Note: the PDK is modified. The flow below ran on IHP SG13G2 with a modified .lib file, in which the cells' delays, pin capacitances and power were randomly rescaled. The results are therefore not those of the original IHP SG13G2. The other PDK files (.lef, .gds, wire RC) are unchanged.

File: config.mk
export PLATFORM = ihp-sg13g2
export DESIGN_NAME = nivel2_mag_controle_flat
export DESIGN_NICKNAME = d
export VERILOG_FILES = /design/src/rtl/nivel2_mag_controle_pkg.sv /design/src/rtl/nivel2_mag_controle_if.sv /design/src/rtl/nivel2_mag_controle_sync.sv /design/src/rtl/nivel2_mag_controle.sv /design/src/flat_wrapper.sv
export SDC_FILE = /design/constraint.sdc
export NUM_CORES = 1
export LEC_CHECK = 0
export ABC_CLOCK_PERIOD_IN_PS = 800
export BUFFER_PORTS_ARGS = -buffer_cell sg13g2_buf_2
export CAP_MARGIN = 25
export CORE_AREA = 22 22 85 88
export DETAILED_ROUTE_END_ITERATION = 6
export DIE_AREA = 0 0 107 110
export LIB_FILES = /design/modified/sg13g2_stdcell_typ_1p20V_25C.lib
export REMOVE_ABC_BUFFERS = 1
export SETUP_SLACK_MARGIN = 0.1
export SLEW_MARGIN = 10
export SYNTH_ARGS = -nofsm -noshare
export SYNTH_HDL_FRONTEND = slang
export SYNTH_SLANG_ARGS = --single-unit
File: constraint.sdc
create_clock -name clk -period 0.8 [get_ports clk]
set_clock_uncertainty 0.2 [all_clocks]
set_input_delay 0.08 -clock clk [delete_from_list [all_inputs] [get_ports clk]]
set_output_delay 0.08 -clock clk [all_outputs]
set_load 0.005 [all_outputs]
File: src/rtl/nivel2_mag_controle_pkg.sv
// Shared types and constants for the magnetron enable controller:
// FSM states, stop-cause codes and the safe reset values of the synchronized inputs.
package mag_ctrl_pkg;

  typedef enum logic {
    IDLE    = 1'b0,
    COOKING = 1'b1
  } state_t;

  typedef enum logic [1:0] {
    CAUSE_NONE  = 2'd0,
    CAUSE_USER  = 2'd1,
    CAUSE_DOOR  = 2'd2,
    CAUSE_TIMER = 2'd3
  } cause_t;

  localparam logic RST_STARTN      = 1'b1;
  localparam logic RST_STOPN       = 1'b1;
  localparam logic RST_CLEARN      = 1'b1;
  localparam logic RST_DOOR_CLOSED = 1'b0;
  localparam logic RST_TIMER_DONE  = 1'b0;

  // Exit reason when several causes coincide: door beats timer beats user.
  function automatic cause_t exit_cause(input logic door_closed, input logic timer_done);
    cause_t c;
    if (!door_closed) begin
      c = CAUSE_DOOR;
    end else if (timer_done) begin
      c = CAUSE_TIMER;
    end else begin
      c = CAUSE_USER;
    end
    return c;
  endfunction

endpackage

File: src/rtl/nivel2_mag_controle_if.sv
// Panel/interlock inputs and magnetron status outputs of the controller.
// The slave side is the controller; the master side drives the buttons and switches.
interface nivel2_mag_controle_if;

  logic       startn;
  logic       stopn;
  logic       clearn;
  logic       door_closed;
  logic       timer_done;
  logic       mag_on;
  logic [1:0] stop_cause;

  modport slave (
    input  startn, stopn, clearn, door_closed, timer_done,
    output mag_on, stop_cause
  );

  modport master (
    output startn, stopn, clearn, door_closed, timer_done,
    input  mag_on, stop_cause
  );

endinterface

File: src/rtl/nivel2_mag_controle_sync.sv
// Single-bit multi-flop synchronizer; on reset every stage loads RST_VAL so the
// controller sees a safe input value until real samples have propagated.
module mag_sync #(
  parameter int   STAGES  = 2,
  parameter logic RST_VAL = 1'b0
) (
  input  logic clk,
  input  logic reset,
  input  logic i_d,
  output logic o_q
);

  logic [STAGES-1:0] r_sh;

  // Shift chain, oldest sample at the top bit.
  always_ff @(posedge clk or posedge reset) begin
    if (reset) begin
      r_sh <= {STAGES{RST_VAL}};
    end else begin
      r_sh <= {r_sh[STAGES-2:0], i_d};
    end
  end

  assign o_q = r_sh[STAGES-1];

endmodule

File: src/rtl/nivel2_mag_controle.sv
// Magnetron enable controller: synchronizes the panel inputs, latches COOKING on START
// and drops it on STOP/CLEAR/door open/timer done, recording why the cook ended.
module nivel2_mag_controle
  import mag_ctrl_pkg::*;
#(
  parameter int SYNC_STAGES = 2
) (
  input  logic                   clk,
  input  logic                   reset,
  nivel2_mag_controle_if.slave   bus
);

  logic   w_startn;
  logic   w_stopn;
  logic   w_clearn;
  logic   w_door_closed;
  logic   w_timer_done;
  logic   w_set;
  logic   w_clr;
  state_t r_state;
  logic   r_mag_on;
  cause_t r_cause;

  mag_sync #(.STAGES(SYNC_STAGES), .RST_VAL(RST_STARTN)) u_sync_startn (
    .clk(clk), .reset(reset), .i_d(bus.startn), .o_q(w_startn));
  mag_sync #(.STAGES(SYNC_STAGES), .RST_VAL(RST_STOPN)) u_sync_stopn (
    .clk(clk), .reset(reset), .i_d(bus.stopn), .o_q(w_stopn));
  mag_sync #(.STAGES(SYNC_STAGES), .RST_VAL(RST_CLEARN)) u_sync_clearn (
    .clk(clk), .reset(reset), .i_d(bus.clearn), .o_q(w_clearn));
  mag_sync #(.STAGES(SYNC_STAGES), .RST_VAL(RST_DOOR_CLOSED)) u_sync_door (
    .clk(clk), .reset(reset), .i_d(bus.door_closed), .o_q(w_door_closed));
  mag_sync #(.STAGES(SYNC_STAGES), .RST_VAL(RST_TIMER_DONE)) u_sync_timer (
    .clk(clk), .reset(reset), .i_d(bus.timer_done), .o_q(w_timer_done));

  assign w_set = ~w_startn & w_door_closed & ~w_timer_done;
  assign w_clr = ~w_stopn | ~w_clearn | ~w_door_closed | w_timer_done;

  // Cook FSM; mag_on is registered alongside the state so it is 1 exactly in COOKING.
  always_ff @(posedge clk or posedge reset) begin
    if (reset) begin
      r_state  <= IDLE;
      r_mag_on <= 1'b0;
      r_cause  <= CAUSE_NONE;
    end else begin
      case (r_state)
        IDLE: begin
          if (w_set & ~w_clr) begin
            r_state  <= COOKING;
            r_mag_on <= 1'b1;
            r_cause  <= CAUSE_NONE;
          end else begin
            r_mag_on <= 1'b0;
          end
        end
        COOKING: begin
          if (w_clr) begin
            r_state  <= IDLE;
            r_mag_on <= 1'b0;
            r_cause  <= exit_cause(w_door_closed, w_timer_done);
          end else begin
            r_mag_on <= 1'b1;
          end
        end
        default: begin
          r_state  <= IDLE;
          r_mag_on <= 1'b0;
        end
      endcase
    end
  end

  assign bus.mag_on     = r_mag_on;
  assign bus.stop_cause = r_cause;

endmodule

File: src/flat_wrapper.sv
// flat-port wrapper written by rule: the top's interface ports become plain ports
module nivel2_mag_controle_flat import mag_ctrl_pkg::*;
#(
  parameter int SYNC_STAGES = 2
)
  (clk, reset, bus_startn, bus_stopn, bus_clearn, bus_door_closed, bus_timer_done, bus_mag_on, bus_stop_cause);
  nivel2_mag_controle_if bus_i ();
  input  logic clk;
  input  logic reset;
  input wire logic [$bits(bus_i.startn)-1:0] bus_startn;
  input wire logic [$bits(bus_i.stopn)-1:0] bus_stopn;
  input wire logic [$bits(bus_i.clearn)-1:0] bus_clearn;
  input wire logic [$bits(bus_i.door_closed)-1:0] bus_door_closed;
  input wire logic [$bits(bus_i.timer_done)-1:0] bus_timer_done;
  output wire logic [$bits(bus_i.mag_on)-1:0] bus_mag_on;
  output wire logic [$bits(bus_i.stop_cause)-1:0] bus_stop_cause;
  assign bus_i.startn = bus_startn;
  assign bus_i.stopn = bus_stopn;
  assign bus_i.clearn = bus_clearn;
  assign bus_i.door_closed = bus_door_closed;
  assign bus_i.timer_done = bus_timer_done;
  assign bus_mag_on = bus_i.mag_on;
  assign bus_stop_cause = bus_i.stop_cause;
  nivel2_mag_controle #(.SYNC_STAGES(SYNC_STAGES)) u_core (.clk(clk), .reset(reset), .bus(bus_i));
endmodule
File: ihp-sg13g2_excerpts/config.mk
# Excerpt of ihp-sg13g2/config.mk
# A value set with ?= is a default, which the design's own settings replace.
export DONT_USE_CELLS += \
sg13g2_lgcp_1 \
sg13g2_sighold \
sg13g2_slgcp_1 \
sg13g2_dfrbp_2
export IO_PLACER_V ?= Metal2
export IO_PLACER_H ?= Metal3
export CORE_MARGIN ?= 17.5
export PLACE_DENSITY ?= 0.65
export MIN_ROUTING_LAYER    ?= Metal2
export MAX_ROUTING_LAYER    ?= Metal5
File: ihp-sg13g2_excerpts/tech.lef
# Excerpt of ihp-sg13g2/lef/sg13g2_tech.lef
LAYER Metal2
  TYPE ROUTING ;
  DIRECTION VERTICAL ;
  PITCH 0.48 ;
  WIDTH 0.20 ;
END Metal2
LAYER Metal3
  TYPE ROUTING ;
  DIRECTION HORIZONTAL ;
  PITCH 0.42 ;
  WIDTH 0.20 ;
END Metal3
LAYER Metal4
  TYPE ROUTING ;
  DIRECTION VERTICAL ;
  PITCH 0.48 ;
  WIDTH 0.20 ;
END Metal4
LAYER Metal5
  TYPE ROUTING ;
  DIRECTION HORIZONTAL ;
  PITCH 0.42 ;
  WIDTH 0.20 ;
END Metal5
# Excerpt of ihp-sg13g2/lef/sg13g2_stdcell.lef
SITE CoreSite
  CLASS CORE ;
  SIZE 0.48 BY 3.78 ;
END CoreSite
File: ihp-sg13g2_excerpts/setRC.tcl
# Excerpt of ihp-sg13g2/setRC.tcl
# kohm/um and pF/um, for estimates until the routed wires are extracted.
set_layer_rc -layer Metal2 -resistance 2.53519E-03 -capacitance 1.69121E-04
set_layer_rc -layer Metal3 -resistance 1.54329E-03 -capacitance 1.82832E-04
set_layer_rc -layer Metal4 -resistance 6.31424E-04 -capacitance 1.66454E-04
set_layer_rc -layer Metal5 -resistance 6.84051E-04 -capacitance 8.57431E-05
set_wire_rc -signal -resistance 2.07259E-03 -capacitance 1.73072E-04
set_wire_rc -clock -resistance 2.48603E-03 -capacitance 1.44812E-04
File: ihp-sg13g2_excerpts/modified/cells.lib
/* Modified .lib (not the original IHP SG13G2 values) */
/* An excerpt, not the whole library; the values are the modified ones that the flow read. It holds,
   for a selection of cell families, the type with the most instances after synthesis of run 1. It
   also covers part of the worst setup path after layout of run 1. Delay tables are given for some
   arcs of that path, cut to the rows and columns near its slews and loads. Further tables are
   examples, with their first few index points only. Other cells, attributes and tables are omitted.
   */
/* /design/modified/sg13g2_stdcell_typ_1p20V_25C.lib (modified) */
library (sg13g2_stdcell_typ_1p20V_25C) {
  delay_model : table_lookup;
  capacitive_load_unit (1,pf);
  leakage_power_unit : "1pW";
  time_unit : "1ns";
  voltage_unit : "1V";
  input_threshold_pct_fall : 50;
  input_threshold_pct_rise : 50;
  nom_voltage : 1.2;
  output_threshold_pct_fall : 50;
  output_threshold_pct_rise : 50;
  slew_lower_threshold_pct_fall : 20;
  slew_lower_threshold_pct_rise : 20;
  slew_upper_threshold_pct_fall : 80;
  slew_upper_threshold_pct_rise : 80;
  power_lut_template (POWER_7x7ds1) {
    variable_1 : input_transition_time;
    variable_2 : total_output_net_capacitance;
  }
  lu_table_template (TIMING_DELAY_7x7ds1) {
    variable_1 : input_net_transition;
    variable_2 : total_output_net_capacitance;
  }
  power_lut_template (passive_POWER_7x1ds1) {
    variable_1 : input_transition_time;
  }
  cell (sg13g2_a221oi_1) {
    area : 14.5152;
    cell_leakage_power : 91.5565;
    pin (Y) {
      direction : "output";
      function : "!((A1*A2)+(B1*B2)+C1)";
      timing () {
        related_pin : "A1";
        timing_sense : negative_unate;
        timing_type : combinational;
        cell_rise (TIMING_DELAY_7x7ds1) {
          index_1 ("0.0186, 0.0966, 0.174");
          index_2 ("0.001, 0.0234, 0.039");
          values ( \
            "0.0704814, 0.202851, 0.293648", \
            "0.0891904, 0.222948, 0.313971", \
            "0.102175, 0.238097, 0.329313" \
          );
        }
      }
    }
    pin (A1) {
      direction : "input";
      capacitance : 0.0025809;
      rise_capacitance : 0.00255889;
      fall_capacitance : 0.00260291;
    }
    pin (A2) {
      direction : "input";
      capacitance : 0.00261215;
      rise_capacitance : 0.00265416;
      fall_capacitance : 0.00257015;
    }
    pin (B1) {
      direction : "input";
      capacitance : 0.00254434;
      rise_capacitance : 0.0025371;
      fall_capacitance : 0.00255158;
    }
    pin (B2) {
      direction : "input";
      capacitance : 0.00262791;
      rise_capacitance : 0.00268417;
      fall_capacitance : 0.00257167;
    }
    pin (C1) {
      direction : "input";
      capacitance : 0.00248463;
      rise_capacitance : 0.00255203;
      fall_capacitance : 0.00241723;
    }
  }
  cell (sg13g2_and2_1) {
    area : 9.072;
    cell_leakage_power : 156.875;
    pin (X) {
      direction : "output";
      function : "(A*B)";
      timing () {
        related_pin : "B";
        timing_sense : positive_unate;
        timing_type : combinational;
        cell_rise (TIMING_DELAY_7x7ds1) {
          index_1 ("0.0186, 0.0966");
          index_2 ("0.001, 0.0234, 0.039");
          values ( \
            "0.071573, 0.141104, 0.18513", \
            "0.1028, 0.173128, 0.217211" \
          );
        }
      }
      internal_power () {
        related_pin : "B";
        rise_power (POWER_7x7ds1) {
          index_1 ("0.0186, 0.0966");
          index_2 ("0.001, 0.0234");
          values ( \
            "0.00707219, 0.00743644", \
            "0.00684907, 0.00717514" \
          );
        }
      }
    }
    pin (A) {
      direction : "input";
      capacitance : 0.0019832;
      rise_capacitance : 0.00198461;
      fall_capacitance : 0.00198178;
    }
    pin (B) {
      direction : "input";
      capacitance : 0.00197817;
      rise_capacitance : 0.00201981;
      fall_capacitance : 0.00193654;
    }
  }
  cell (sg13g2_dfrbpq_1) {
    area : 48.9888;
    cell_leakage_power : 285.889;
    pin (Q) {
      direction : "output";
      function : "IQ";
      timing () {
        related_pin : "CLK";
        timing_sense : non_unate;
        timing_type : rising_edge;
        cell_fall (TIMING_DELAY_7x7ds1) {
          index_1 ("0.0186, 0.0966");
          index_2 ("0.001, 0.0234");
          values ( \
            "0.114171, 0.154747", \
            "0.142002, 0.182671" \
          );
        }
      }
    }
    pin (CLK) {
      direction : "input";
      capacitance : 0.0026035;
      rise_capacitance : 0.00279119;
      fall_capacitance : 0.00238453;
      internal_power () {
        rise_power (passive_POWER_7x1ds1) {
          index_1 ("0.0186, 0.0966, 0.174");
          values ( \
            "0.00817463, 0.00788877, 0.00790831" \
          );
        }
      }
    }
    pin (D) {
      direction : "input";
      capacitance : 0.00133444;
      rise_capacitance : 0.00132496;
      fall_capacitance : 0.00134394;
    }
    pin (RESET_B) {
      direction : "input";
      capacitance : 0.00478146;
      rise_capacitance : 0.00479079;
      fall_capacitance : 0.00477368;
    }
    ff (IQ,IQN) {
      clear : "RESET_B'";
      clocked_on : "CLK";
      next_state : "D";
    }
  }
  cell (sg13g2_inv_1) {
    area : 5.4432;
    cell_leakage_power : 73.0837;
    pin (Y) {
      direction : "output";
      function : "!(A)";
      timing () {
        related_pin : "A";
        timing_sense : negative_unate;
        timing_type : combinational;
        cell_rise (TIMING_DELAY_7x7ds1) {
          index_1 ("0.0186, 0.0966");
          index_2 ("0.001, 0.0234, 0.039");
          values ( \
            "0.0203591, 0.0840479, 0.126856", \
            "0.0394351, 0.126105, 0.170619" \
          );
        }
      }
      internal_power () {
        related_pin : "A";
        rise_power (POWER_7x7ds1) {
          index_1 ("0.0186, 0.0966");
          index_2 ("0.001, 0.0234, 0.039");
          values ( \
            "0.00118433, 0.00152297, 0.00151832", \
            "0.00118398, 0.00133446, 0.00139426" \
          );
        }
      }
    }
    pin (A) {
      direction : "input";
      capacitance : 0.00249468;
      rise_capacitance : 0.0025397;
      fall_capacitance : 0.00244967;
    }
  }
  cell (sg13g2_nand2b_2) {
    area : 14.5152;
    cell_leakage_power : 114.362;
    pin (Y) {
      direction : "output";
      function : "!(!A_N*B)";
      timing () {
        related_pin : "A_N";
        timing_sense : positive_unate;
        timing_type : combinational;
        cell_fall (TIMING_DELAY_7x7ds1) {
          index_1 ("0.0186, 0.0966");
          index_2 ("0.001, 0.0468, 0.078");
          values ( \
            "0.0690552, 0.154351, 0.209079", \
            "0.100357, 0.185837, 0.240636" \
          );
        }
      }
    }
    pin (A_N) {
      direction : "input";
      capacitance : 0.00175974;
      rise_capacitance : 0.00178567;
      fall_capacitance : 0.00173382;
    }
    pin (B) {
      direction : "input";
      capacitance : 0.00449253;
      rise_capacitance : 0.0045667;
      fall_capacitance : 0.00441835;
    }
  }
  cell (sg13g2_nor3_2) {
    area : 16.3296;
    cell_leakage_power : 150.425;
    pin (Y) {
      direction : "output";
      function : "!(A+B+C)";
      timing () {
        related_pin : "C";
        timing_sense : negative_unate;
        timing_type : combinational;
        cell_rise (TIMING_DELAY_7x7ds1) {
          index_1 ("0.0186, 0.0966");
          index_2 ("0.001, 0.0468");
          values ( \
            "0.043057, 0.235779", \
            "0.0646605, 0.26304" \
          );
        }
      }
    }
    pin (A) {
      direction : "input";
      capacitance : 0.00535651;
      rise_capacitance : 0.00529534;
      fall_capacitance : 0.00541769;
    }
    pin (B) {
      direction : "input";
      capacitance : 0.00534917;
      rise_capacitance : 0.00534764;
      fall_capacitance : 0.0053507;
    }
    pin (C) {
      direction : "input";
      capacitance : 0.00518182;
      rise_capacitance : 0.00534113;
      fall_capacitance : 0.0050225;
    }
  }
  cell (sg13g2_o21ai_1) {
    area : 9.072;
    cell_leakage_power : 112.71;
    pin (Y) {
      direction : "output";
      function : "!((A1+A2)*B1)";
      timing () {
        related_pin : "A2";
        timing_sense : negative_unate;
        timing_type : combinational;
        cell_fall (TIMING_DELAY_7x7ds1) {
          index_1 ("0.0186, 0.0966, 0.174");
          index_2 ("0.001, 0.0234");
          values ( \
            "0.0373563, 0.126989", \
            "0.0594373, 0.160304", \
            "0.0715077, 0.187769" \
          );
        }
      }
    }
    pin (A1) {
      direction : "input";
      capacitance : 0.0028321;
      rise_capacitance : 0.00290991;
      fall_capacitance : 0.00275429;
    }
    pin (A2) {
      direction : "input";
      capacitance : 0.0028061;
      rise_capacitance : 0.00296313;
      fall_capacitance : 0.00264907;
    }
    pin (B1) {
      direction : "input";
      capacitance : 0.00269609;
      rise_capacitance : 0.00277168;
      fall_capacitance : 0.0026205;
    }
  }
}
Results with the modified .lib:
# ---- After elaboration in Yosys (flattened, before gate mapping)
# Cells that the tools add are included.
dict set report classes {
  reduce_logical 1
  eq_ne 2
  mux 8
  bitwise 13
}
# op n
set op_table {}
lappend op_table {{2-to-1 mux 2 bit} 4}
lappend op_table {{NOT 1 bit} 7}
lappend op_table {{!= test 2 x 1 -> 1 bit (second input constant)} 2}
lappend op_table {{case mux 2 bit (2 select lines)} 1}
lappend op_table {{AND 1 bit} 3}
lappend op_table {{bitwise OR 1 bit} 3}
lappend op_table {{2-to-1 mux 1 bit} 2}
lappend op_table {{case mux 1 bit (2 select lines)} 1}
lappend op_table {{AND reduction 2 bit} 1}
dict set report totals {
  output_inout_bits 3
  in_bits 7
  regBits 13
}

# ---- Depth between registers and ports, before layout
# Gate-level depths: netlist of run 1.
dict set report logic_depth {
  word_depth 8
  mapped_depth 4
  depth_no_buf 4
}

# ---- Cells and area by module
# Synthesis of run 1 repeated with hierarchy kept, for this count alone.
dict set report hier_totals {
  cells_unflattened 39
  area_unflattened_um2 916.3
}
# mod cells_each instances area_each_um2
set by_module_without_submodules {}
lappend by_module_without_submodules {{mag_sync (u_core.u_sync_clearn ...)} 5 3 130.6}
lappend by_module_without_submodules {nivel2_mag_controle 18 1 306.6}
lappend by_module_without_submodules {{mag_sync (u_core.u_sync_door ...)} 3 2 108.9}

# ---- Worst setup path after synthesis of run 1
# No wires, ideal clock.
dict set report synth_path {
  path_type {reg2reg}
  start {reg u_core.u_sync_timer.r_sh[1]}
  end {reg u_core.r_cause[1], in the netlist u_core.bus.stop_cause[1]}
  t_arrival_ps 435
  stages_incl_launch_ff 5
  setup_ps 90
  t_required_ps 510
  synth_period_minus_slack_ps 725
  setup_slack_ps 75
  path_cell_list {dfrbpq_1 -> nand2b_2 -> nor3_2 -> and2_1 -> o21ai_1}
}
dict set report synth_between {
  elab_chain_len 5
  word_cells_on_any_way 12
  cone_classes {2 x eq/ne; 4 x mux; 5 x bitwise; 1 x reduce/logical}
}
# item line
set synth_rtl {}
lappend synth_rtl {{from (decl)} nivel2_mag_controle_sync.sv:13} ;# logic [STAGES-1:0] r_sh;
lappend synth_rtl {{from (signal assigned)} nivel2_mag_controle_sync.sv:18} ;# r_sh <= {STAGES{RST_VAL}};
lappend synth_rtl {{from (signal assigned)} nivel2_mag_controle_sync.sv:20} ;# r_sh <= {r_sh[STAGES-2:0], i_d};
lappend synth_rtl {{NOT 1 bit or bitwise OR 1 bit (tied branches)} {nivel2_mag_controle.sv:35, nivel2_mag_controle.sv:36}}
lappend synth_rtl {{AND 1 bit or NOT 1 bit (tied branches)} {nivel2_mag_controle.sv:35, nivel2_mag_controle.sv:47}}
lappend synth_rtl {{AND 1 bit} nivel2_mag_controle.sv:47} ;# if (w_set & ~w_clr) begin
lappend synth_rtl {{!= test 2 x 1 -> 1 bit (no source line)} -}
lappend synth_rtl {{AND reduction 2 bit (no source line)} -}
lappend synth_rtl {{to (signal assigned)} nivel2_mag_controle.sv:59} ;# r_cause <= exit_cause(w_door_closed, w_timer_done);
lappend synth_rtl {{to (decl)} nivel2_mag_controle.sv:22} ;# cause_t r_cause;
# Parallel ways exist; a longest one is shown, timed or not. The select of a mux whose other input is x is not followed.
# A chain may end at the register's enable or synchronous reset.

# ---- Final worst setup path of run 1
# Ends and elaborated chain as after synthesis.

# ---- Cells and area after synthesis of run 1, for the excerpt's cell types
# cell n total_area_um2
set synth_cells_by_type {}
lappend synth_cells_by_type {dfrbpq_1 13 636.9}
lappend synth_cells_by_type {inv_1 7 38.1}
lappend synth_cells_by_type {and2_1 2 18.1}
lappend synth_cells_by_type {o21ai_1 2 18.1}
lappend synth_cells_by_type {nor3_2 1 16.3}
lappend synth_cells_by_type {a221oi_1 1 14.5}
lappend synth_cells_by_type {nand2b_2 1 14.5}
lappend synth_cells_by_type {{types not in the excerpt (4)} 4 34.4}
lappend synth_cells_by_type {{all cells} 31 791.0}

# ---- Cell delays on the worst setup path of the routed design of run 1
# Loads are pin plus wire capacitance. Wire resistance can move a delay away from a plain table lookup.
dict set report layout_launch {
  path_type {reg2reg}
  launch_clock_arrival_ns 0.1230
}
# cell arc edges wire_delay_in_ns in_slew_ns fanout load_cap_pF arc_delay_ns out_arrival_ns
set layout_path_arcs {}
lappend layout_path_arcs {dfrbpq_1 CLK->Q rise->fall 0.0000 0.0506 1 0.0021 0.1276 0.2506}
lappend layout_path_arcs {nand2b_2 A_N->Y fall->fall 0.0000 0.0130 2 0.0085 0.0808 0.3314}
lappend layout_path_arcs {nor3_2 C->Y fall->rise 0.0000 0.0327 3 0.0094 0.0826 0.4141}
lappend layout_path_arcs {and2_1 B->X rise->rise 0.0001 0.0869 2 0.0070 0.1177 0.5319}
lappend layout_path_arcs {o21ai_1 A2->Y rise->fall 0.0001 0.0421 1 0.0023 0.0494 0.5813}
dict set report layout_capture {
  t_arrival_ns 0.5813
  t_required_ns 0.6420
  setup_slack_ns 0.0607
}

Results with the modified .lib:
==> reports/summary.txt, run 1 <==
antenna violations before repair: 0
Tot GR Track Use: 0.0150
Initial Utilization: 0.196
DRT antenna net count: 0
vias in the first global route: 268
RSZ-0062 raised after global routing: yes
finished layout cell area: 1100 sq um
final wirelength: 1040 um
status: complete, but fails checks
CTS Buffer Depth: 2
Setup WS post-layout: 60.7 ps
worst setup path class: reg2reg
Crit. End Element: flop
WL/cell: 18.3 um
crit path DAT: 580 ps
pin slew with the least headroom to its limit: 86.9 ps
clk root buf: buf_2
hold_ws: -56.0 ps
CTS buffer count: 3
Yosys top cell area share: 0.805
Avg Cell Area, Syn: 25.5 sq um
fraction of layout cells with a size suffix above 1: 0.281
GRT overflow: 0
Num Clock Sinks: 13
Worst-path clk slew: 50 ps
Worst-Skew Late Latency: 120 ps
Syn. warnings: 1
core area: 4040 sq um
worst slack at placement: 33.5 ps
total power: 0.00100 W
die height: 110 um
Initial DRC Count: 13
buffers added on ports: 9
RePlAce Congestion: 0.513
post-route clock period utilization: 0.924
Area Overhead vs Synth: 39.2%
worst path required time: 640 ps
largest net degree at the start of global routing: 9
Netlist cell types: 11
failing checks: negative hold slack
LEAKAGE: 154 nW
Mapped Cells: 31
Die Footprint: 11800 sq um
Tapcell Cnt: 0
Primary FF master, synth: dfrbpq_1
# setup viols final: 0
Fill cells: 286
Fin Setup TNS: 0 ps
peak supply drop: 7250 uV
Rows: 17
min-delay worst type: reg2reg
via count: 238
sequential area share after synthesis: 0.805
Post-Syn Area: 791 sq um
io pins: 10
Post-CTS Hold Buffers: 11
fin crit period: 739 ps
number of synthesized register bits: 13
PwrDens: 912 nW/um^2
H-tree depth: 1
Post-synth top cells: 13 x dfrbpq_1, 7 x inv_1, 2 x and2_1, 2 x o21ai_1
area leader, netlist: dfrbpq_1
Max-Cap Viols: 0
fmax: 1.35 GHz
Final nets: 65
DP Area: 904 sq um
first-pass GRT wire length: 1680 um
Max FO, Critical Path: 3
largest cells by area after synthesis: dfrbpq_1 81%, inv_1 4.8%, and2_1 2.3%, o21ai_1 2.3%, nor3_2 2.1%
drt pass-1 iters: 2
Setup crit start kind: flop
Ant. Diodes: 0
pins over their fanout limit: 0
Final Max Slew Viols: 0
die width: 107 um
Post-route DRC: 0
relative slew slack: 0.965
Fin. Hold Viols: 2
most common cell in the netlist: dfrbpq_1
CTS tree: built
Via density: 4.18
hpwl dp: 693 um
## metal layers
metal,GRT usage,vias to the layer above,routed length (um)
Metal2,0.0306,79,561
Metal3,0.0293,0,479
Metal4,0,0,0
Metal5,0,-,0
Metal1,-,159,-
## cells in the final DEF (no fill, tap or decap)
cell type	synthesis	final
buf_2	0	13
buf_1	0	3
dfrbpq_1	13	13
buf_8	0	1
o21ai_1	2	2
nand2_1	1	1
a22oi_1	1	1
a221oi_1	1	1
and2_1	2	2
dlygate4sd3_1	0	9
nand2b_2	1	1
nand2b_1	1	1
nor2_1	1	1
nor3_2	1	1
inv_1	7	7
## cell type report
| type | instances | area (sq um) | share of cell area |
|---|---|---|---|
| clock buffers | 4 | 36.3 | 0.0329 |
| flip-flops and latches | 13 | 637 | 0.578 |
| multi-input cells | 11 | 116 | 0.105 |
| inverters | 7 | 38.1 | 0.0346 |
| repair buffers | 22 | 274 | 0.249 |
## critical path: stages, from the launching register on
cell and delay (ps):
dfrbpq_1 130, nand2b_2 80, nor3_2 80, and2_1 120
o21ai_1 50
## sequential cells by signal (all words and copies together), names as in the netlist
signal	flops
u_core.u_sync_stopn.r_sh	2
u_core.u_sync_timer.r_sh	2
u_core.r_state	1
u_core.u_sync_door.r_sh	2
u_core.u_sync_startn.r_sh	2
u_core.u_sync_clearn.r_sh	2
u_core.bus.stop_cause	2
## cells by family after synthesis
family | after synthesis | synth area share
flip-flops | 13 | 0.805
AO/OA/AOI/OAI | 4 | 0.0550
buffers and inverters | 7 | 0.0482
AND/OR/NAND/NOR | 7 | 0.0917
## report_power, final
group	switching [W]	internal, W	total [W]
Sequential	0.0000111	0.000675	0.000686
Combinational	0.0000264	0.0000665	0.0000930
Clock	0.000115	0.000111	0.000226
## worst paths after layout
| path | slack (ps) | from | to | cells past startpoint |
|---|---|---|---|---|
| setup / recovery | 60 | u_core.u_sync_timer.r_sh[1]$_DFF_PP0_ | u_core.bus.stop_cause[1]$_DFFE_PP0P_ | 4 |
| hold / removal | -60 | u_core.u_sync_door.r_sh[0]$_DFF_PP0_ | u_core.u_sync_door.r_sh[1]$_DFF_PP0_ | 0 |
| setup reg to reg | 60 | u_core.u_sync_timer.r_sh[1]$_DFF_PP0_ | u_core.bus.stop_cause[1]$_DFFE_PP0P_ | 4 |
| hold reg to reg | -60 | u_core.u_sync_door.r_sh[0]$_DFF_PP0_ | u_core.u_sync_door.r_sh[1]$_DFF_PP0_ | 0 |
| max in group asynchronous | 160 | reset | u_core.u_sync_startn.r_sh[0]$_DFF_PP1_ | 3 |
| min in group asynchronous | 0 | reset | u_core.u_sync_timer.r_sh[1]$_DFF_PP0_ | 3 |
## through the flow
| step | hold WS, ps | util | instances |
|---|---|---|---|
| 2_1_floorplan | -96.1 | - | 31 |
| 3_3_place_gp | -64.9 | 0.224 | 42 |
| 3_5_place_dp | -64.9 | 0.224 | 42 |
| 4_1_cts | -6.07 | 0.281 | 59 |
| 5_1_grt | -36.0 | 0.273 | 57 |
| 6_report | -56.0 | 0.273 | 57 |
## what timing repair did
action | CTS | global route
endpoints found under the setup margin | 2 | 5
hold endpoints to repair | 11 | 2
gates resized for setup | 0 | 0
setup buffers | 2 | 0
pin swaps | 3 | 2
gates cloned | 0 | 0
Note: power is estimated with default switching activity, not from simulation.
==> inputs of run 2 (changes only) <==
--- a/config.mk
+++ b/config.mk
@@ -8,10 +8,11 @@
 export ABC_CLOCK_PERIOD_IN_PS = 800
 export BUFFER_PORTS_ARGS = -buffer_cell sg13g2_buf_2
 export CAP_MARGIN = 25
-export CORE_AREA = 22 22 85 88
+export CORE_AREA = 20 20 83 86
 export DETAILED_ROUTE_END_ITERATION = 6
-export DIE_AREA = 0 0 107 110
+export DIE_AREA = 0 0 103 106
 export LIB_FILES = /design/modified/sg13g2_stdcell_typ_1p20V_25C.lib
+export RECOVER_POWER = 50
 export REMOVE_ABC_BUFFERS = 1
 export SETUP_SLACK_MARGIN = 0.1
 export SLEW_MARGIN = 10
Results with the modified .lib:
==> run 2 against run 1 <==
  * The run still ends with negative hold slack unresolved
  * Critical path depth stayed put
  * Global-route usage is 0.12 points lower
  * Sequential power barely moved
  * Total power fell by 1.4%
  * Critical endpoint unchanged
  * Final area decreased by 3.0%
==> reports/summary.txt, run 2 (same netlist as run 1, synthesis figures left out) <==
Post-CTS Hold Buffers: 10 (was 11)
io pins: 10 (unchanged)
Worst-path clk slew: 50 ps (about the same)
Via density: 4.39 (was 4.18)
hold_ws: -55.2 ps (was -56.0 ps)
CP delay by family, top: simple AND/OR/NAND/NOR gates (unchanged)
pins over their fanout limit: 0 (unchanged)
Ant. Diodes: 0 (unchanged)
crit path DAT: 600 ps (was 580 ps)
fin crit period: 758 ps (was 739 ps)
clk root buf: buf_2 (unchanged)
worst setup path class: reg2reg (unchanged)
peak supply drop: 13200 uV (was 7250 uV)
Worst-Skew Late Latency: 120 ps (about the same)
largest net degree at the start of global routing: 9 (unchanged)
die width: 103 um (was 107 um)
CTS tree: built (unchanged)
Critical Path, Cell by Cell: nand2b_2 -> nor3_2 -> and2_1 -> o21ai_1 (unchanged)
Crit. End Element: flop (unchanged)
Initial Utilization: 0.210 (was 0.196)
status: complete, but fails checks (unchanged)
LEAKAGE: 143 nW (was 154 nW)
post_cts resized: 0 (unchanged)
Hold Crit Start: u_core.u_sync_stopn.r_sh[0]$_DFF_PP1_ (was u_core.u_sync_door.r_sh[0]$_DFF_PP0_)
Inst Count DP: 41 (was 42)
core area: 3770 sq um (was 4040 sq um)
pin slew with the least headroom to its limit: 152 ps (was 86.9 ps)
worst path required time: 640 ps (about the same)
buffers added on ports: 9 (unchanged)
Worst path max stage delay: 130 ps (about the same)
RePlAce Congestion: 0.515 (was 0.513)
Initial DRC Count: 13 (unchanged)
Max-Cap Viols: 0 (unchanged)
fraction of layout cells with a size suffix above 1: 0.268 (was 0.281)
Setup crit start kind: flop (unchanged)
PwrDens: 927 nW/um^2 (was 912 nW/um^2)
Area Overhead vs Synth: 35.1% (was 39.2%)
first-pass GRT wire length: 1450 um (was 1680 um)
CTS buffer count: 3 (unchanged)
fmax: 1.32 GHz (was 1.35 GHz)
crit path launch: u_core.u_sync_timer.r_sh[1]$_DFF_PP0_ (unchanged)
min-delay worst type: reg2reg (unchanged)
Final nets: 64 (was 65)
post-route clock period utilization: 0.947 (was 0.924)
CTS Buffer Depth: 2 (unchanged)
Tot GR Track Use: 0.0138 (was 0.0150)
hpwl dp: 651 um (was 693 um)
Fin. Hold Viols: 7 (was 2)
# setup viols final: 0 (unchanged)
drt pass-1 iters: 2 (unchanged)
via count: 246 (was 238)
H-tree depth: 1 (unchanged)
Tapcell Cnt: 0 (unchanged)
WL/cell: 16.5 um (was 18.3 um)
final wirelength: 922 um (was 1040 um)
worst r2r src: u_core.u_sync_timer.r_sh[1]$_DFF_PP0_ (unchanged)
RSZ-0062 raised after global routing: yes (unchanged)
Post-route DRC: 0 (unchanged)
die height: 106 um (was 110 um)
Num Clock Sinks: 13 (unchanged)
Rows: 16 (was 17)
most frequent cells in the layout: 13 x buf_2, 13 x dfrbpq_1, 8 x dlygate4sd3_1 (was 13 x buf_2, 13 x dfrbpq_1, 9 x dlygate4sd3_1)
vias in the first global route: 240 (was 268)
relative slew slack: 0.939 (was 0.965)
Final Max Slew Viols: 0 (unchanged)
antenna violations before repair: 0 (unchanged)
Post-Layout Cell Count: 56 (was 57)
Die Footprint: 10900 sq um (was 11800 sq um)
slowest CP cell: dfrbpq_1 (unchanged)
CP Buf/Inv Count: 0 (unchanged)
Fill cells: 257 (was 286)
GRT overflow: 0 (unchanged)
failing checks: negative hold slack (unchanged)
DRT antenna net count: 0 (unchanged)
Max FO, Critical Path: 3 (unchanged)
==> run 2: cell count changes in the layout (fill, tap and decap cells not counted), sizes merged <==
cell,delta
dlygate4sd3,-1
==> run 2: final cells by class <==
cell class | instances | area (sq um) | share of cell area
multi-input combinational | 11 | 116 | 0.109
clock buffer | 4 | 36.3 | 0.0340
sequential | 13 | 637 | 0.596
inverter | 7 | 38.1 | 0.0357
timing repair buffer | 21 | 241 | 0.226
==> run 2: final timing paths <==
check,end,slack (ps),depth (start not counted)
worst max register to register,u_core.bus.stop_cause[1]$_DFFE_PP0P_,40,4
worst max-delay path,u_core.bus.stop_cause[1]$_DFFE_PP0P_,40,4
worst min register to register,u_core.u_sync_stopn.r_sh[1]$_DFF_PP1_,-60,0
worst min-delay path,u_core.u_sync_stopn.r_sh[1]$_DFF_PP1_,-60,0
max in group asynchronous,u_core.bus.stop_cause[1]$_DFFE_PP0P_,210,3
min in group asynchronous,u_core.u_sync_startn.r_sh[0]$_DFF_PP1_,0,2
==> run 2: where the power goes <==
group | internal [W] | switching (W)
clock | 0.000111 | 0.000111
combinational | 0.0000594 | 0.0000248
sequential | 0.000675 | 0.0000106
==> run 2: worst reg2reg max path, delay by kind of cell, from the launching register on <==
kind	cells	stage delay, ps
compound gates	1	50
flops	1	130
simple gates	3	300
==> run 2: routing by layer <==
layer | vias up | routed length [um] | GRT usage
Metal1 | 156 | - | -
Metal2 | 90 | 448 | 0.0253
Metal3 | 0 | 473 | 0.0290
Metal4 | 0 | 0 | 0
Metal5 | - | 0 | 0
==> run 2: per-stage QoR <==
stage	setup TNS (ps)	setup WS, ps	area (sq um)	utilization	total power (W)
finish	0	42.1	1070	0.283	0.000991
global route	-8.73	-8.73	1070	0.283	0.00103
CTS	0	34.4	1110	0.294	0.00101
detailed placement	0	30.4	896	0.238	0.000756
global placement	0	44.3	896	0.238	0.000754
floorplan	0	75.0	791	-	0.000716
==> run 2: repair_timing <==
item	4_1_cts	5_1_grt
pin swaps	4	2
setup buffers	2	1
endpoints found under the setup margin	2	5
endpoints found under the hold margin	10	2
==> inputs of run 3 (changes only) <==
--- a/config.mk
+++ b/config.mk
@@ -8,10 +8,13 @@
 export ABC_CLOCK_PERIOD_IN_PS = 800
 export BUFFER_PORTS_ARGS = -buffer_cell sg13g2_buf_2
 export CAP_MARGIN = 25
+export CELL_PAD_IN_SITES_DETAIL_PLACEMENT = 0
+export CELL_PAD_IN_SITES_GLOBAL_PLACEMENT = 1
 export CORE_AREA = 20 20 83 86
 export DETAILED_ROUTE_END_ITERATION = 6
 export DIE_AREA = 0 0 103 106
 export LIB_FILES = /design/modified/sg13g2_stdcell_typ_1p20V_25C.lib
+export PLACE_DENSITY_LB_ADDON = 0.1
 export RECOVER_POWER = 50
 export REMOVE_ABC_BUFFERS = 1
 export SETUP_SLACK_MARGIN = 0.1
Results with the modified .lib:
==> run 3 against run 2 <==
  * The flow still finishes with violations (negative hold slack)
  * Die area unchanged
  * Largest power group unchanged
  * Highest routed layer unchanged
  * Clock power about the same
  * Hold slack about the same
==> reports/summary.txt, run 3 (same netlist as run 1, synthesis figures left out) <==
status: complete, but fails checks (unchanged)
failing checks: negative hold slack (unchanged)
worst setup path class: reg2reg (unchanged)
Setup crit end: u_core.bus.stop_cause[1]$_DFFE_PP0P_ (unchanged)
grt Metal4 use: 0 (unchanged)
hpwl dp: 746 um (was 651 um)
slowest CP cell: dfrbpq_1 (unchanged)
crit path launch: u_core.u_sync_timer.r_sh[1]$_DFF_PP0_ (unchanged)
Tapcell Cnt: 0 (unchanged)
CTS buffer count: 3 (unchanged)
CTS tree: built (unchanged)
Via density: 4.49 (was 4.39)
DP Area: 889 sq um (was 896 sq um)
fmax: 1.37 GHz (was 1.32 GHz)
Metal4 wire len: 0 um (unchanged)
worst r2r src: u_core.u_sync_timer.r_sh[1]$_DFF_PP0_ (unchanged)
crit path DAT: 570 ps (was 600 ps)
Worst-Skew Late Latency: 120 ps (about the same)
Fill cells: 251 (was 257)
LEAKAGE: 143 nW (about the same)
largest net degree at the start of global routing: 8 (was 9)
Initial DRC Count: 2 (was 13)
Post-route DRC: 0 (unchanged)
CP Buf/Inv Count: 0 (unchanged)
final wirelength: 977 um (was 922 um)
pin slew with the least headroom to its limit: 132 ps (was 152 ps)
die width: 103 um (unchanged)
Setup WS post-layout: 68.3 ps (was 42.1 ps)
clk root buf: buf_2 (unchanged)
H-tree depth: 1 (unchanged)
buffers added on ports: 9 (unchanged)
Final nets: 65 (was 64)
die height: 106 um (unchanged)
Fin Setup TNS: 0 ps (unchanged)
min-delay worst type: reg2reg (unchanged)
io pins: 10 (unchanged)
CTS Buffer Depth: 2 (unchanged)
Worst-path clk slew: 50 ps (about the same)
Rows: 16 (unchanged)
Metal2 WL: 481 um (was 448 um)
hold_ws: -55.4 ps (was -55.2 ps)
RSZ-0062 raised after global routing: yes (unchanged)
depth of the worst register-to-register path: 4 (unchanged)
fin crit period: 732 ps (was 758 ps)
relative slew slack: 0.947 (was 0.939)
drt pass-1 iters: 2 (unchanged)
post_cts resized: 0 (unchanged)
worst slack at placement: 24.7 ps (was 30.4 ps)
Post-CTS Hold Buffers: 10 (unchanged)
post-route clock period utilization: 0.915 (was 0.947)
Max-Cap Viols: 0 (unchanged)
via count: 256 (was 246)
reg2reg setup slack: 70 ps (was 40 ps)
Setup crit start kind: flop (unchanged)
Max FO, Critical Path: 3 (unchanged)
Die Footprint: 10900 sq um (unchanged)
vias in the first global route: 285 (was 240)
worst path required time: 640 ps (about the same)
CP delay by family, top: simple AND/OR/NAND/NOR gates (unchanged)
antenna violations before repair: 0 (unchanged)
Worst path max stage delay: 130 ps (about the same)
GRT overflow: 0 (unchanged)
Initial Utilization: 0.210 (unchanged)
Critical Path, Cell by Cell: nand2b_2 -> nor3_2 -> and2_1 -> o21ai_1 (unchanged)
Fin. Hold Viols: 4 (was 7)
Ant. Diodes: 0 (unchanged)
peak supply drop: 5580 uV (was 13200 uV)
Metal3 Resource Use GR: 0.0257 (was 0.0290)
pins over their fanout limit: 0 (unchanged)
Num Clock Sinks: 13 (unchanged)
reg2reg end: u_core.bus.stop_cause[1]$_DFFE_PP0P_ (unchanged)
WL/cell: 17.1 um (was 16.5 um)
PwrDens: 917 nW/um^2 (was 927 nW/um^2)
Metal2 usage: 0.0340 (was 0.0253)
Tot GR Track Use: 0.0146 (was 0.0138)
GRT busiest layer: Metal2 (was Metal3)
first-pass GRT wire length: 1660 um (was 1450 um)
Metal3 Wirelength: 495 um (was 473 um)
finished layout cell area: 1090 sq um (was 1070 sq um)
Final Max Slew Viols: 0 (unchanged)
core area: 3770 sq um (unchanged)
most frequent cells in the layout: 13 x buf_2, 13 x dfrbpq_1, 9 x dlygate4sd3_1 (was 13 x buf_2, 13 x dfrbpq_1, 8 x dlygate4sd3_1)
Area Overhead vs Synth: 37.2% (was 35.1%)
RePlAce Congestion: 0.510 (was 0.515)
WP depth: 4 (unchanged)
Crit. End Element: flop (unchanged)
fraction of layout cells with a size suffix above 1: 0.263 (was 0.268)
# setup viols final: 0 (unchanged)
DRT antenna net count: 0 (unchanged)
==> run 3: changes by cell type in the layout (fill, tap and decap cells not counted) <==
cell	delta
dlygate4sd3_1	+1
==> run 3: metrics by stage <==
step,std cells,power (W),util,hold WS (ps)
final,57,0.000995,0.288,-55.4
after global routing,57,0.00104,0.288,-40.5
after CTS,58,0.00101,0.292,-24.3
after detailed placement,42,0.000755,0.236,-64.9
after global placement,42,0.000754,0.236,-64.4
after floorplan,31,0.000716,-,-96.1
==> run 3: repair_timing <==
action	CTS	global route
setup endpoints to repair	2	4
pin swaps	3	2
setup buffers	2	0
hold endpoints to repair	13	4
==> run 3: layout make-up <==
cell class              instances  area, sq um  share of cell area
clock buffers                   4         36.3              0.0334
inverters                       7         38.1              0.0351
multi-input cells              11          116               0.107
flip-flops and latches         13          637               0.587
repair buffers                 22          258               0.237
==> run 3: where the power goes <==
part	total (W)	switching (W)	internal, W
Combinational	0.0000885	0.0000263	0.0000622
Sequential	0.000686	0.0000117	0.000675
Clock	0.000220	0.000109	0.000111
==> run 3: routing by layer <==
| layer | vias to the layer above | share of wire |
|---|---|---|
| Metal1 | 158 | - |
| Metal2 | 98 | 0.49 |
| Metal4 | 0 | 0 |
| Metal3 | 0 | 0.51 |
| Metal5 | - | 0 |
==> run 3: worst min-delay path by stage <==
stage / end / startpoint / slack, ps / depth (start not counted)
2_1_floorplan: u_core.u_sync_door.r_sh[0]$_DFF_PP0_ / bus_door_closed / -100 / 0
3_3_place_gp: u_core.u_sync_startn.r_sh[1]$_DFF_PP1_ / u_core.u_sync_startn.r_sh[0]$_DFF_PP1_ / -60 / 0
3_5_place_dp: u_core.u_sync_timer.r_sh[1]$_DFF_PP0_ / u_core.u_sync_timer.r_sh[0]$_DFF_PP0_ / -60 / 0
4_1_cts: u_core.u_sync_door.r_sh[0]$_DFF_PP0_ / reset / -20 / 2
5_1_grt: u_core.u_sync_clearn.r_sh[1]$_DFF_PP1_ / u_core.u_sync_clearn.r_sh[0]$_DFF_PP1_ / -40 / 0
6_report: u_core.u_sync_clearn.r_sh[1]$_DFF_PP1_ / u_core.u_sync_clearn.r_sh[0]$_DFF_PP1_ / -60 / 0
==> run 3: worst reg2reg max path, stage delays in order, from the launching register on <==
cell and delay [ps]:
dfrbpq_1 130, nand2b_2 80, nor3_2 80, and2_1 120, o21ai_1 50
